<file path="config.mk">
export PLATFORM = asap7
export DESIGN_NAME = cfg_regs
export DESIGN_NICKNAME = d
export VERILOG_FILES = /design/src/rtl/cfg_regs_pkg.sv /design/src/rtl/cfg_regs.sv
export SDC_FILE = /design/constraint.sdc
export NUM_CORES = 1
export LEC_CHECK = 0
export BUFFER_PORTS_ARGS = -buffer_cell BUFx2_ASAP7_75t_R
export CORE_MARGIN = 1
export CORE_UTILIZATION = 30
export CORNER = BC
export DETAILED_ROUTE_END_ITERATION = 10
export GPL_ROUTABILITY_DRIVEN = 0
export PLACE_DENSITY = 0.55
export SLEW_MARGIN = 5
export SYNTH_ARGS = -nofsm -noshare
export SYNTH_HDL_FRONTEND = slang
export SYNTH_SLANG_ARGS = --single-unit
</file>
<file path="constraint.sdc">
# times in ps, capacitances in fF
create_clock -name clk -period 320 [get_ports clk]
set_clock_uncertainty 10 [all_clocks]
set_input_delay 32 -clock clk [delete_from_list [all_inputs] [get_ports clk]]
set_output_delay 32 -clock clk [all_outputs]
set_load 5 [all_outputs]
</file>
<file path="src/rtl/cfg_regs_pkg.sv">
// Shared register map, CTRL/STATUS bit positions and default identity for cfg_regs.
package cfg_regs_pkg;

  localparam int REG_CTRL   = 0;
  localparam int REG_STATUS = 1;
  localparam int REG_ADDR   = 2;
  localparam int REG_LEN    = 3;
  localparam int REG_CYCLES = 4;
  localparam int REG_ID     = 5;

  localparam int CTRL_EN_BIT     = 0;
  localparam int CTRL_START_BIT  = 1;
  localparam int CTRL_IRQ_EN_BIT = 2;

  localparam int STAT_BUSY_BIT = 0;
  localparam int STAT_DONE_BIT = 1;
  localparam int STAT_ERR_BIT  = 2;

  localparam logic [31:0] CORE_ID_DEFAULT = 32'h0C0F_0001;

endpackage

</file>
<file path="src/rtl/cfg_regs.sv">
// Control/status register file for a single engine: writes land on the strobe edge,
// reads return one cycle after cfg_rd_en; no backpressure, strobes are always accepted.
module cfg_regs
  import cfg_regs_pkg::*;
#(
  parameter int                   AXI_WIDTH  = 32,
  parameter int                   CFG_AWIDTH = 5,
  parameter logic [AXI_WIDTH-1:0] CORE_ID    = AXI_WIDTH'(CORE_ID_DEFAULT)
) (
  input  logic                  clk,
  input  logic                  rst,
  input  logic [AXI_WIDTH-1:0]  cfg_wr_data,
  input  logic [CFG_AWIDTH-1:0] cfg_wr_addr,
  input  logic                  cfg_wr_en,
  input  logic [CFG_AWIDTH-1:0] cfg_rd_addr,
  input  logic                  cfg_rd_en,
  output logic [AXI_WIDTH-1:0]  cfg_rd_data,
  output logic                  ctrl_enable,
  output logic                  ctrl_start,
  output logic [AXI_WIDTH-1:0]  ctrl_addr,
  output logic [AXI_WIDTH-1:0]  ctrl_len,
  input  logic                  stat_busy,
  input  logic                  stat_done,
  output logic                  irq
);

  logic                 enable_q, enable_d;
  logic                 irq_en_q, irq_en_d;
  logic                 done_q, done_d;
  logic                 err_q, err_d;
  logic                 start_q, start_d;
  logic                 irq_q, irq_d;
  logic [AXI_WIDTH-1:0] addr_q, addr_d;
  logic [AXI_WIDTH-1:0] len_q, len_d;
  logic [AXI_WIDTH-1:0] cycles_q, cycles_d;
  logic [AXI_WIDTH-1:0] rd_data_q, rd_data_d;
  logic [AXI_WIDTH-1:0] rd_val;
  logic                 wr_ctrl, wr_status, err_set;

  assign wr_ctrl   = cfg_wr_en && (cfg_wr_addr == CFG_AWIDTH'(REG_CTRL));
  assign wr_status = cfg_wr_en && (cfg_wr_addr == CFG_AWIDTH'(REG_STATUS));

  always_comb begin
    enable_d = enable_q;
    irq_en_d = irq_en_q;
    addr_d   = addr_q;
    len_d    = len_q;
    start_d  = 1'b0;
    err_set  = 1'b0;
    if (wr_ctrl) begin
      enable_d = cfg_wr_data[CTRL_EN_BIT];
      irq_en_d = cfg_wr_data[CTRL_IRQ_EN_BIT];
      // A start request is only honoured against the newly written enable and an idle engine.
      if (cfg_wr_data[CTRL_START_BIT]) begin
        if (cfg_wr_data[CTRL_EN_BIT] && !stat_busy) start_d = 1'b1;
        else                                         err_set = 1'b1;
      end
    end
    if (cfg_wr_en && (cfg_wr_addr == CFG_AWIDTH'(REG_ADDR))) addr_d = cfg_wr_data;
    if (cfg_wr_en && (cfg_wr_addr == CFG_AWIDTH'(REG_LEN)))  len_d  = cfg_wr_data;

    // Set terms are OR-ed after the clear so a coincident event wins over W1C.
    done_d = (done_q & ~(wr_status & cfg_wr_data[STAT_DONE_BIT])) | stat_done;
    err_d  = (err_q  & ~(wr_status & cfg_wr_data[STAT_ERR_BIT]))  | err_set;

    cycles_d = cycles_q;
    if (start_d)                                 cycles_d = '0;
    else if (stat_busy && (cycles_q != '1))      cycles_d = cycles_q + 1'b1;

    irq_d = irq_en_q & (done_q | err_q);
  end

  // Read mux sees only current register state, so a same-cycle write is not visible.
  always_comb begin
    rd_val = '0;
    case (cfg_rd_addr)
      CFG_AWIDTH'(REG_CTRL): begin
        rd_val[CTRL_EN_BIT]     = enable_q;
        rd_val[CTRL_IRQ_EN_BIT] = irq_en_q;
      end
      CFG_AWIDTH'(REG_STATUS): begin
        rd_val[STAT_BUSY_BIT] = stat_busy;
        rd_val[STAT_DONE_BIT] = done_q;
        rd_val[STAT_ERR_BIT]  = err_q;
      end
      CFG_AWIDTH'(REG_ADDR):   rd_val = addr_q;
      CFG_AWIDTH'(REG_LEN):    rd_val = len_q;
      CFG_AWIDTH'(REG_CYCLES): rd_val = cycles_q;
      CFG_AWIDTH'(REG_ID):     rd_val = CORE_ID;
      default:                 rd_val = '0;
    endcase
    rd_data_d = cfg_rd_en ? rd_val : rd_data_q;
  end

  always_ff @(posedge clk or posedge rst) begin
    if (rst) begin
      enable_q  <= 1'b0;
      irq_en_q  <= 1'b0;
      done_q    <= 1'b0;
      err_q     <= 1'b0;
      start_q   <= 1'b0;
      irq_q     <= 1'b0;
      addr_q    <= '0;
      len_q     <= '0;
      cycles_q  <= '0;
      rd_data_q <= '0;
    end else begin
      enable_q  <= enable_d;
      irq_en_q  <= irq_en_d;
      done_q    <= done_d;
      err_q     <= err_d;
      start_q   <= start_d;
      irq_q     <= irq_d;
      addr_q    <= addr_d;
      len_q     <= len_d;
      cycles_q  <= cycles_d;
      rd_data_q <= rd_data_d;
    end
  end

  assign cfg_rd_data = rd_data_q;
  assign ctrl_enable = enable_q;
  assign ctrl_start  = start_q;
  assign ctrl_addr   = addr_q;
  assign ctrl_len    = len_q;
  assign irq         = irq_q;

endmodule

</file>
## Word-level counts from Yosys, hierarchy flattened

Cells that the tools add are included.

- Add/subtract/negate cells: 1
- Multiply operators: 0
- Div/mod/pow operators: 0
- Magnitude comparators: 0
- Eq/ne operators: 9
- Shift operators: 0
- Muxes and demuxes: 12
- Bitwise logic cells: 10
- Reduce and logical (&&, ||, !) cells: 10

Operators by type and width:

| operator | count |
|---|---|
| $pmux W29 S4 | 1 |
| $mux W32 | 2 |
| $add A32 B1 Y32 const B | 1 |
| $ne A32 B32 Y1 const B | 1 |
| $eq A5 B2 Y1 const B | 4 |
| $eq A5 B1 Y1 const B | 2 |
| $eq A5 B3 Y1 const B | 2 |
| $logic_not A5 Y1 | 2 |
| $logic_and A1 B1 Y1 | 6 |
| $mux W1 | 6 |
| $pmux W1 S6 | 1 |
| $and A1 B1 Y1 | 5 |
| $pmux W1 S5 | 1 |
| $pmux W1 S4 | 1 |
| $or A1 B1 Y1 | 3 |
| $not A1 Y1 | 2 |
| $reduce_bool A2 Y1 | 1 |
| $logic_not A1 Y1 | 1 |

- Register bits after elaboration: 134
- Latch bits: 0
- Memory bits (writable): 0
- ROM bits: 0
- Output and inout bits: 99
- Memories: 0

## Logic depth before layout (Yosys ltp)

Gate-level depths: netlist of the first run.

- Depth in word-level cells: 6
- Mapped depth: 9

## Least setup slack after synthesis of the first run

Ideal clock, no wire load.

- Path type: register to register
- From: reg cycles_q[22]
- To: reg cycles_q[21]
- Library setup time: 14.6 ps
- Arrival time: 243.9 ps
- Slack: 51.5 ps
- Cell stages (with the launch flop): 9
- Period minus slack after synthesis: 268.5 ps
- Cells stage by stage: DFFASRHQNx1 -> OR5x1 -> OR4x1 -> OR3x1 -> BUFx3 -> OAI21x1 -> BUFx6f -> AND3x1 -> OR3x1

- Cells in the longest elaborated chain, start to end: 3

Ends and longest elaborated chain:

| item | line | source |
|---|---|---|
| start: declaration | cfg_regs.sv:35 | `logic [AXI_WIDTH-1:0] cycles_q, cycles_d;` |
| start signal: assignment | cfg_regs.sv:116 | `cycles_q <= cycles_d;` |
| $ne A32 B32 Y1 | cfg_regs.sv:68 | `else if (stat_busy && (cycles_q != '1)) cycles_d = cycles_q + 1'b1;` |
| $logic_and A1 B1 Y1 | cfg_regs.sv:68 |  |
| $reduce_bool A2 Y1 (no line) | n/a |  |

Every way passes these cells.
A chain may end at the register's enable or synchronous reset.

## Worst setup path in the final report of the first run

- From: reg cycles_q[18]
- To: reg cycles_q[31]

- Cells in the longest elaborated chain, start to end: 3
- Elaborated cells between the ends (all ways): 6
- Classes of those cells: add/sub: 1; eq/ne: 1; mux: 2; reduce/logical: 2

Ends and longest elaborated chain:

| item | line |
|---|---|
| $add A32 B1 Y32 or $ne A32 B32 Y1 (tied branches) | cfg_regs.sv:68 |
| $mux W32 or $logic_and A1 B1 Y1 (tied branches) | cfg_regs.sv:68 |
| $mux W32 or $reduce_bool A2 Y1 (tied branches) | n/a |

Several ways; a longest one is shown, not always the timed one. The select of a mux whose other input is x is not followed.

==> reports/results.ini, run 1 <==
[cts]
cts-resized-gates = 0
clkTransAtPathRegs_ps = 13
clk_latency_ps = 64
cts_root_buf = BUFx4
cts_tree = done
cts_buffers = 17
clock-sinks = 134
ctsLongestPathBuffers = 2
h-tree-depth = 4

[setup_path]
ff2ff_path_depth = 7
r2r-start = cycles_q[18]$_DFFE_PP0P_
worstSetupEndpoint = cycles_q[31]$_DFFE_PP0P_
cp-start-kind = register
path_class = reg -> reg
worst_setup_path_end_kind = register
critPathRequiredTime_ps = 360
cp.arrival_ps = 326
crit_start = cycles_q[18]$_DFFE_PP0P_
path_max_fanout = 16
rr_endpoint = cycles_q[31]$_DFFE_PP0P_
rrSetupSlack_ps = 33

[detailed_routing]
drt_iter0_markers = 221
wl_per_cell_um = 2.07
drc = 0
viasPerCell = 6.59
drtAntennaViolNets = 0
vias = 8361
wl_um = 2620
first_pass_iters = 3

[synth]
synthesis.instances = 704
synthTopCellsByArea = DFFASRHQNx1 50%, OA21x2 10%, NAND2x1 8.0%
synthDominantCellAreaShare_pct = 50.2
yosys.cell_types.count = 29
syn_avg_cell_area_um2 = 0.144
netlist_area_um2 = 101
netlist.top_cell.by_area = DFFASRHQNx1
synth-seq-area-share_pct = 50.2
ys_ff_latch = 134
yosys_warnings = 1

[global_routing]
grt_pass1_wl_um = 4080
grt_pass1_vias = 7685
grt_overflow_total = 0
grt_max_degree = 53
grt_usage_pct = 7.81

[timing]
slew_violations = 0
hold_ws_ps = 2.05
setup_tns_ps = 0
max_freq_mhz = 3490
period_needed_ps = 287
setup_violations = 0
rsz0062_at_grt = no
min_period_over_period_pct = 89.6
max_slew_margin_pct = 57.7
tightest_slew_ps = 135
hold_viol = 0

[layout]
post-route-util_pct = 41.1
nets = 1169
drive_above_1_share_pct = 45.3
areaGrowthSynthToFinish_pct = 34.5
final_common_cell = BUFx2
layout_common_cells = 282 x BUFx2, 134 x INVx1, 134 x DFFASRHQNx1, 134 x TIEHIx1, 103 x OA21x2
antenna_cells = 0

[pwr]
ir_worst_vdd_uv = 4590
clkPwrFrac_pct = 32.1
pwr_density_cell_nw_per_um2 = 14900
combPwrFrac_pct = 29.7
p_seq_share_pct = 38.2
p_leak_nw = 72.7
p_int_w = 0.00132
p_sw_w = 0.000709
switching_share_pct = 35.0

[hold_path]
hp-class = in -> reg

[status]
outcome = finished, final reports clean

[floorplan]
initial_utilization_pct = 30.5
die_area_um2 = 414
core-area_um2 = 331
rows = 67
io_pins = 147
die_w_um = 20.4
die_h_um = 20.4

[run]
maxCapViolCount = 0

[placement]
dp_hpwl_um = 1880
port_buffers = 146

==> critical path, cell delays in order, from the launching register on <==
cell,delay (ps)
DFFASRHQNx1,54
OR5x1,40
OR4x1,36
OR3x1,43
OAI21x1,19
BUFx3,30
AO21x1,18
AO32x1,19
==> cell usage after synthesis <==
cell and instances:
AND2x2 10, AND3x1 12, AND4x1 4, AND5x1 1, AO21x1 11, AO221x1 2, AO32x1 5, AOI211x1 1
AOI21x1 12, BUFx2 35, BUFx3 5, BUFx6f 1, DFFASRHQNx1 134, INVx1 135, NAND2x1 93, NOR2x1 10
NOR3x1 4, OA211x2 20, OA21x2 103, OA222x2 23, OA22x2 8, OAI21x1 11, OAI22x1 4, OR2x2 5
OR3x1 31, OR4x1 14, OR5x1 5, TIEHIx1 1, XNOR2x2 4
==> how the worst min path moves through the flow <==
stage	startpoint	endpoint	slack, ps	cells after the start
finish	cfg_wr_data[0]	ctrl_len[0]$_DFFE_PP0P_	2	4
global route	cfg_wr_data[0]	ctrl_len[0]$_DFFE_PP0P_	0.7	4
CTS	cfg_wr_data[2]	irq_en_q$_DFFE_PP0P_	0.5	4
detailed placement	cfg_rd_data[19]$_DFFE_PP0P_	cfg_rd_data[19]$_DFFE_PP0P_	28	1
global placement	cfg_rd_data[27]$_DFFE_PP0P_	cfg_rd_data[27]$_DFFE_PP0P_	29	1
floorplan	stat_done	done_q$_DFF_PP0_	27	1
==> power by group through the flow <==
stage / Combinational [W] / Clock [W] / Sequential [W]
final: 0.000601 / 0.000651 / 0.000775
after global routing: 0.000628 / 0.000676 / 0.000782
after CTS: 0.000603 / 0.000657 / 0.000775
after detailed placement: 0.000545 / 0 / 0.000787
after global placement: 0.000544 / 0 / 0.000786
after floorplan: 0.000408 / 0 / 0.000777
==> layout make-up <==
cell class	instances	area, um2
Tie cell	134	5.86
Inverter	135	5.93
Timing Repair Buffer	306	23.3
Clock buffer	19	3.83
Multi-Input combinational cell	393	41.2
Tap cell	134	3.91
Clock inverter	13	1.14
Sequential cell	134	50.8
Fill cell	1687	195
==> cells by family after synthesis <==
| logic type | synth area share, % |
|---|---|
| AND/OR/NAND/NOR | 17.1 |
| flip-flops | 50.2 |
| buffers and inverters | 8.94 |
| other | 0.0433 |
| XOR/XNOR | 0.635 |
| AO/OA/AOI/OAI | 23.1 |
==> state kept, by name (all words and copies together) (netlist names) <==
name / count
cfg_rd_data: 32
ctrl_addr: 32
ctrl_enable: 1
ctrl_len: 32
ctrl_start: 1
cycles_q: 32
done_q: 1
err_q: 1
irq: 1
irq_en_q: 1
==> metrics by stage <==
| stage | instance area [um2] | cells | setup slack (ps) | power (W) |
|---|---|---|---|---|
| finish | 136 | 1268 | 33.4 | 0.00203 |
| global route | 136 | 1268 | 21.5 | 0.00209 |
| CTS | 136 | 1267 | 35.7 | 0.00204 |
| detailed placement | 121 | 1100 | 38.6 | 0.00133 |
| global placement | 121 | 1100 | 41.9 | 0.00133 |
| floorplan | 107 | 837 | 28.2 | 0.00118 |
==> layer usage <==
| metal | track usage, % | routed length [um] |
|---|---|---|
| M2 | 18.1 | 1030 |
| M3 | 15.5 | 1280 |
| M4 | 2.25 | 202 |
| M5 | 2.45 | 108 |
| M6 | 0 | 0 |
| M7 | 0 | 0 |
==> repair_timing <==
action | in CTS | in global routing
hold buffers | 135 | 1
setup buffers | 0 | 0
endpoints found under the hold margin | 120 | 1
No activity file was read; power rests on OpenSTA's default activity.
==> run 2: changes to the inputs <==
==> constraint.sdc (replaced) <==
# times in ps, capacitances in fF
create_clock -name clk -period 335 [get_ports clk]
set_clock_uncertainty 10 [all_clocks]
set_input_delay 33.5 -clock clk [delete_from_list [all_inputs] [get_ports clk]]
set_output_delay 33.5 -clock clk [all_outputs]
set_load 5 [all_outputs]
==> run 2 against run 1 <==
Count of clock-buffer cells in the layout grew 1. Power shrank 4.8%. Sequential share of layout area up 0.27 points. Non-clock buffer count fell by 13. Flip-flop and latch count stayed put. Utilization decreased by 0.30 points. Worst setup slack better by 8.8 ps. Cell count fell by 1.0%. Wire length shrank 1.4%. Global-route usage down 0.23 points.
==> reports/results.ini, run 2 (same netlist as run 1, synthesis figures left out) <==
[status]
outcome = finished, final reports clean

[pwr]
total_power_w = 0.00193
pwr_density_cell_nw_per_um2 = 14300
p_leak_nw = 70.8
ir_worst_vdd_uv = 4360

[cts]
cts-resized-gates = 0
cts_buffers = 17
clk_latency_ps = 63
cts_tree = done
clkTransAtPathRegs_ps = 12
h-tree-depth = 4
ctsLongestPathBuffers = 2
cts_root_buf = BUFx4
clock-sinks = 134

[run]
maxCapViolCount = 0

[timing]
period_needed_ps = 293
rsz0062_at_grt = no
setup_violations = 0
hold_ws_ps = 4.56
hold_viol = 0
slew_violations = 0
min_period_over_period_pct = 87.4
tightest_slew_ps = 162
max_freq_mhz = 3420
max_slew_margin_pct = 49.4
setup_tns_ps = 0

[layout]
drive_above_1_share_pct = 44.7
areaGrowthSynthToFinish_pct = 33.6
antenna_cells = 0
final_common_cell = BUFx2
n_fill_cell = 1678
layout_common_cells = 277 x BUFx2, 134 x INVx1, 134 x DFFASRHQNx1, 134 x TIEHIx1, 103 x OA21x2
nets = 1156

[setup_path]
rrSetupSlack_ps = 42
rr_endpoint = cycles_q[18]$_DFFE_PP0P_
cp-start-kind = register
ff2ff_path_depth = 7
r2r-start = cycles_q[21]$_DFFE_PP0P_
worst_setup_path_end_kind = register
path_max_fanout = 11
path_class = reg -> reg
crit_start = cycles_q[21]$_DFFE_PP0P_
critPathRequiredTime_ps = 373
cp.arrival_ps = 330
worstSetupEndpoint = cycles_q[18]$_DFFE_PP0P_

[detailed_routing]
first_pass_iters = 3
viasPerCell = 6.43
drtAntennaViolNets = 0
drt_iter0_markers = 140
wl_um = 2580
wl_per_cell_um = 2.06
vias = 8069
drc = 0

[placement]
dp_hpwl_um = 1850
port_buffers = 146

[global_routing]
grt_overflow_total = 0
grt_pass1_vias = 7606
grt_usage_pct = 7.58
grt_max_degree = 66
grt_pass1_wl_um = 3980

[floorplan]
core-area_um2 = 331
rows = 67
die_w_um = 20.4
die_area_um2 = 414
die_h_um = 20.4
initial_utilization_pct = 30.5
io_pins = 147

[hold_path]
hp-class = in -> reg

[run 2: layout make-up]
| type | count | area, um2 | area share [%] |
|---|---|---|---|
| clock buffers | 20 | 3.91 | 2.89 |
| inverters | 135 | 5.93 | 4.39 |
| multi-input cells | 393 | 41.2 | 30.5 |
| tie cells | 134 | 5.86 | 4.34 |
| flip-flops and latches | 134 | 50.8 | 37.6 |
| clock inverters | 12 | 1.53 | 1.13 |
| repair buffers | 293 | 21.8 | 16.2 |
| well taps | 134 | 3.91 | 2.89 |
[run 2: layer usage]
metal,part of all wire (%),wire length (um),global-route usage (%),up-vias
M4,7.0,182,2.33,102
M1,-,-,-,3037
M3,50,1280,15.5,401
M5,3.4,88,1.97,0
M7,0,0,0,-
M2,40,1030,17.2,4529
M6,0,0,0,0
[run 2: per-stage QoR]
step / instance area (um2) / utilization [%] / worst slack [ps] / instances
6_report: 135 / 40.8 / 42.3 / 1255
5_1_grt: 135 / 40.8 / 34.0 / 1255
4_1_cts: 135 / 40.7 / 43.4 / 1253
3_5_place_dp: 120 / 36.3 / 46.1 / 1093
3_3_place_gp: 120 / 36.3 / 50.0 / 1093
2_1_floorplan: 107 / - / 41.7 / 837
[run 2: worst min path at each step]
stage | depth (start not counted) | start | to
3_3_place_gp | 1 | cfg_rd_data[27]$_DFFE_PP0P_ | cfg_rd_data[27]$_DFFE_PP0P_
3_5_place_dp | 1 | cfg_rd_data[19]$_DFFE_PP0P_ | cfg_rd_data[19]$_DFFE_PP0P_
6_report | 4 | cfg_wr_data[2] | ctrl_addr[2]$_DFFE_PP0P_
2_1_floorplan | 1 | cfg_rd_data[16]$_DFFE_PP0P_ | cfg_rd_data[16]$_DFFE_PP0P_
5_1_grt | 4 | cfg_wr_data[2] | ctrl_addr[2]$_DFFE_PP0P_
4_1_cts | 4 | cfg_wr_data[2] | ctrl_addr[2]$_DFFE_PP0P_
[run 2: power by group]
| part | switching [W] | total, W | internal (W) |
|---|---|---|---|
| sequential | 0.000106 | 0.000745 | 0.000640 |
| clock | 0.000275 | 0.000624 | 0.000349 |
| combinational | 0.000294 | 0.000560 | 0.000267 |
[run 2: critical path: stages (launching register included)]
cell and delay, ps:
DFFASRHQNx1 53, OR5x1 44, OR4x1 35, OR3x1 42, OAI21x1 17, BUFx3 25, AND2x2 26, AO221x1 24
[run 2: what timing repair did]
item,4_1_cts,5_1_grt
hold buffers,128,2
setup buffers,0,0
endpoints found under the hold margin,116,2
==> run 3: changes to the inputs <==
--- a/config.mk
+++ b/config.mk
@@ -11,7 +11,7 @@
 export CORNER = BC
 export DETAILED_ROUTE_END_ITERATION = 10
 export GPL_ROUTABILITY_DRIVEN = 0
-export PLACE_DENSITY = 0.55
+export PLACE_DENSITY = 0.5
 export SLEW_MARGIN = 5
 export SYNTH_ARGS = -nofsm -noshare
 export SYNTH_HDL_FRONTEND = slang
==> run 3 against run 2 <==
Fmax is 0.81% lower. Worst setup slack lost 2.4 ps. Register-to-register slack worse by 2 ps. First-iteration DRC count shrank 3.6%. Count of clock-buffer cells in the layout is 4 higher. Critical path type unchanged. Largest cell class unchanged. Highest routed layer unchanged.
==> reports/results.ini, run 3 (same netlist as run 1, synthesis figures left out) <==
[status]
outcome = finished, final reports clean

[global_routing]
grt_max_degree = 53
grt_pass1_vias = 7603
grt_usage_pct = 7.92
grt_overflow_total = 0
grt_pass1_wl_um = 4110

[timing]
max_slew_margin_pct = 62.7
rsz0062_at_grt = no
period_needed_ps = 295
setup_tns_ps = 0
slew_violations = 0
tightest_slew_ps = 119
hold_viol = 0
min_period_over_period_pct = 88.1
max_freq_mhz = 3390
setup_violations = 0

[detailed_routing]
drc = 0
wl_per_cell_um = 2.13
first_pass_iters = 4
drtAntennaViolNets = 0
vias = 8107
wl_um = 2670
viasPerCell = 6.46
drt_iter0_markers = 135

[pwr]
p_leak_nw = 71.6
ir_worst_vdd_uv = 4030
pwr_density_cell_nw_per_um2 = 14600

[floorplan]
rows = 67
core-area_um2 = 331
die_w_um = 20.4
die_area_um2 = 414
die_h_um = 20.4
io_pins = 147
initial_utilization_pct = 30.5

[setup_path]
cp-start-kind = register
cp_cell_sequence = OR5x1 -> OR4x1 -> OR3x1 -> OAI21x1 -> BUFx6f -> AO21x1 -> AO32x1
worst_setup_path_end_kind = register
rr_endpoint = cycles_q[31]$_DFFE_PP0P_
cp.arrival_ps = 332
rrSetupSlack_ps = 40
path_max_fanout = 11
cp_slowest_stage_delay_ps = 55
ff2ff_path_depth = 7
critPathRequiredTime_ps = 371
path_class = reg -> reg
r2r-start = cycles_q[19]$_DFFE_PP0P_
slowest_stage = DFFASRHQNx1
critPathTopFamily = simple AND/OR/NAND/NOR gates
path_buf_inv = 1

[cts]
ctsLongestPathBuffers = 2
clkTransAtPathRegs_ps = 12
cts_tree = done
clk_latency_ps = 63
cts_root_buf = BUFx4
clock-sinks = 134
post-cts-setup-buffers = 0
cts_hold_buf = 127
cts-resized-gates = 0
cts_buffers = 17
h-tree-depth = 4

[layout]
areaGrowthSynthToFinish_pct = 33.6
drive_above_1_share_pct = 44.6
layout_common_cells = 274 x BUFx2, 134 x INVx1, 134 x DFFASRHQNx1, 134 x TIEHIx1, 103 x OA21x2
final_cell_area_um2 = 135
nets = 1155
antenna_cells = 0
final_common_cell = BUFx2

[placement]
port_buffers = 146
dp_hpwl_um = 1880
placed_area_um2 = 120

[run]
maxCapViolCount = 0

[hold_path]
hp-start = cfg_wr_data[30]
min_path_cells = 4
whs_endpoint = ctrl_addr[30]$_DFFE_PP0P_
hp-class = in -> reg

## run 3: changes by cell type in the layout (fill, tap and decap cells not counted)
cell	change
BUFx2	-3
BUFx12	+2
BUFx6f	+2
BUFx8	+2
CKINVDCx5p33	-2
INVx5	-2
## run 3: power by group
group          leakage [nW]  total [W]  switching [W]  internal (W)
Sequential             16.2   0.000745       0.000105      0.000640
Combinational          50.4   0.000559       0.000294      0.000265
Clock                  4.97   0.000663       0.000257      0.000405
Total                  71.6    0.00197       0.000656       0.00131
## run 3: worst max path at each step
stage / startpoint / to / depth (start not counted) / slack [ps]
floorplan: rst / cfg_rd_data[0]$_DFFE_PP0P_ / 1 / 42
global placement: cycles_q[19]$_DFFE_PP0P_ / cycles_q[31]$_DFFE_PP0P_ / 7 / 50
finish: cycles_q[19]$_DFFE_PP0P_ / cycles_q[31]$_DFFE_PP0P_ / 7 / 40
CTS: cycles_q[19]$_DFFE_PP0P_ / cycles_q[31]$_DFFE_PP0P_ / 7 / 41
detailed placement: cycles_q[19]$_DFFE_PP0P_ / cycles_q[31]$_DFFE_PP0P_ / 7 / 46
global route: cycles_q[19]$_DFFE_PP0P_ / cycles_q[31]$_DFFE_PP0P_ / 7 / 31
## run 3: per-stage QoR
step / utilization, % / hold WS (ps) / setup WS, ps / power [W] / cells
floorplan: - / 27.4 / 41.7 / 0.00113 / 837
global placement: 36.4 / 28.4 / 49.7 / 0.00127 / 1095
detailed placement: 36.4 / 28.5 / 46.3 / 0.00127 / 1095
CTS: 40.8 / 0.368 / 41.1 / 0.00198 / 1254
global route: 40.8 / 0.619 / 30.5 / 0.00203 / 1254
finish: 40.8 / 3.32 / 39.9 / 0.00197 / 1254
## run 3: routing by layer
layer	global-route usage, %	wire [um]
M2	18.6	1110
M3	16.1	1310
M4	2.14	173
M5	1.85	75
M6	0	0
M7	0	0
## run 3: layout make-up
class | instances | area (um2)
fillers | 1764 | 196
clock buffers | 24 | 4.72
clock inverters | 8 | 0.685
tie cells | 134 | 5.86
multi-input cells | 393 | 41.2
flip-flops and latches | 134 | 50.8
repair buffers | 292 | 21.9
well taps | 134 | 3.91
inverters | 135 | 5.93
## run 3: worst reg2reg max path, delay by kind of cell (launching register included)
family / cells / stage delay (ps)
AO/OA/AOI/OAI: 3 / 74
buffers and inverters: 1 / 28
flip-flops: 1 / 55
AND/OR/NAND/NOR: 3 / 113
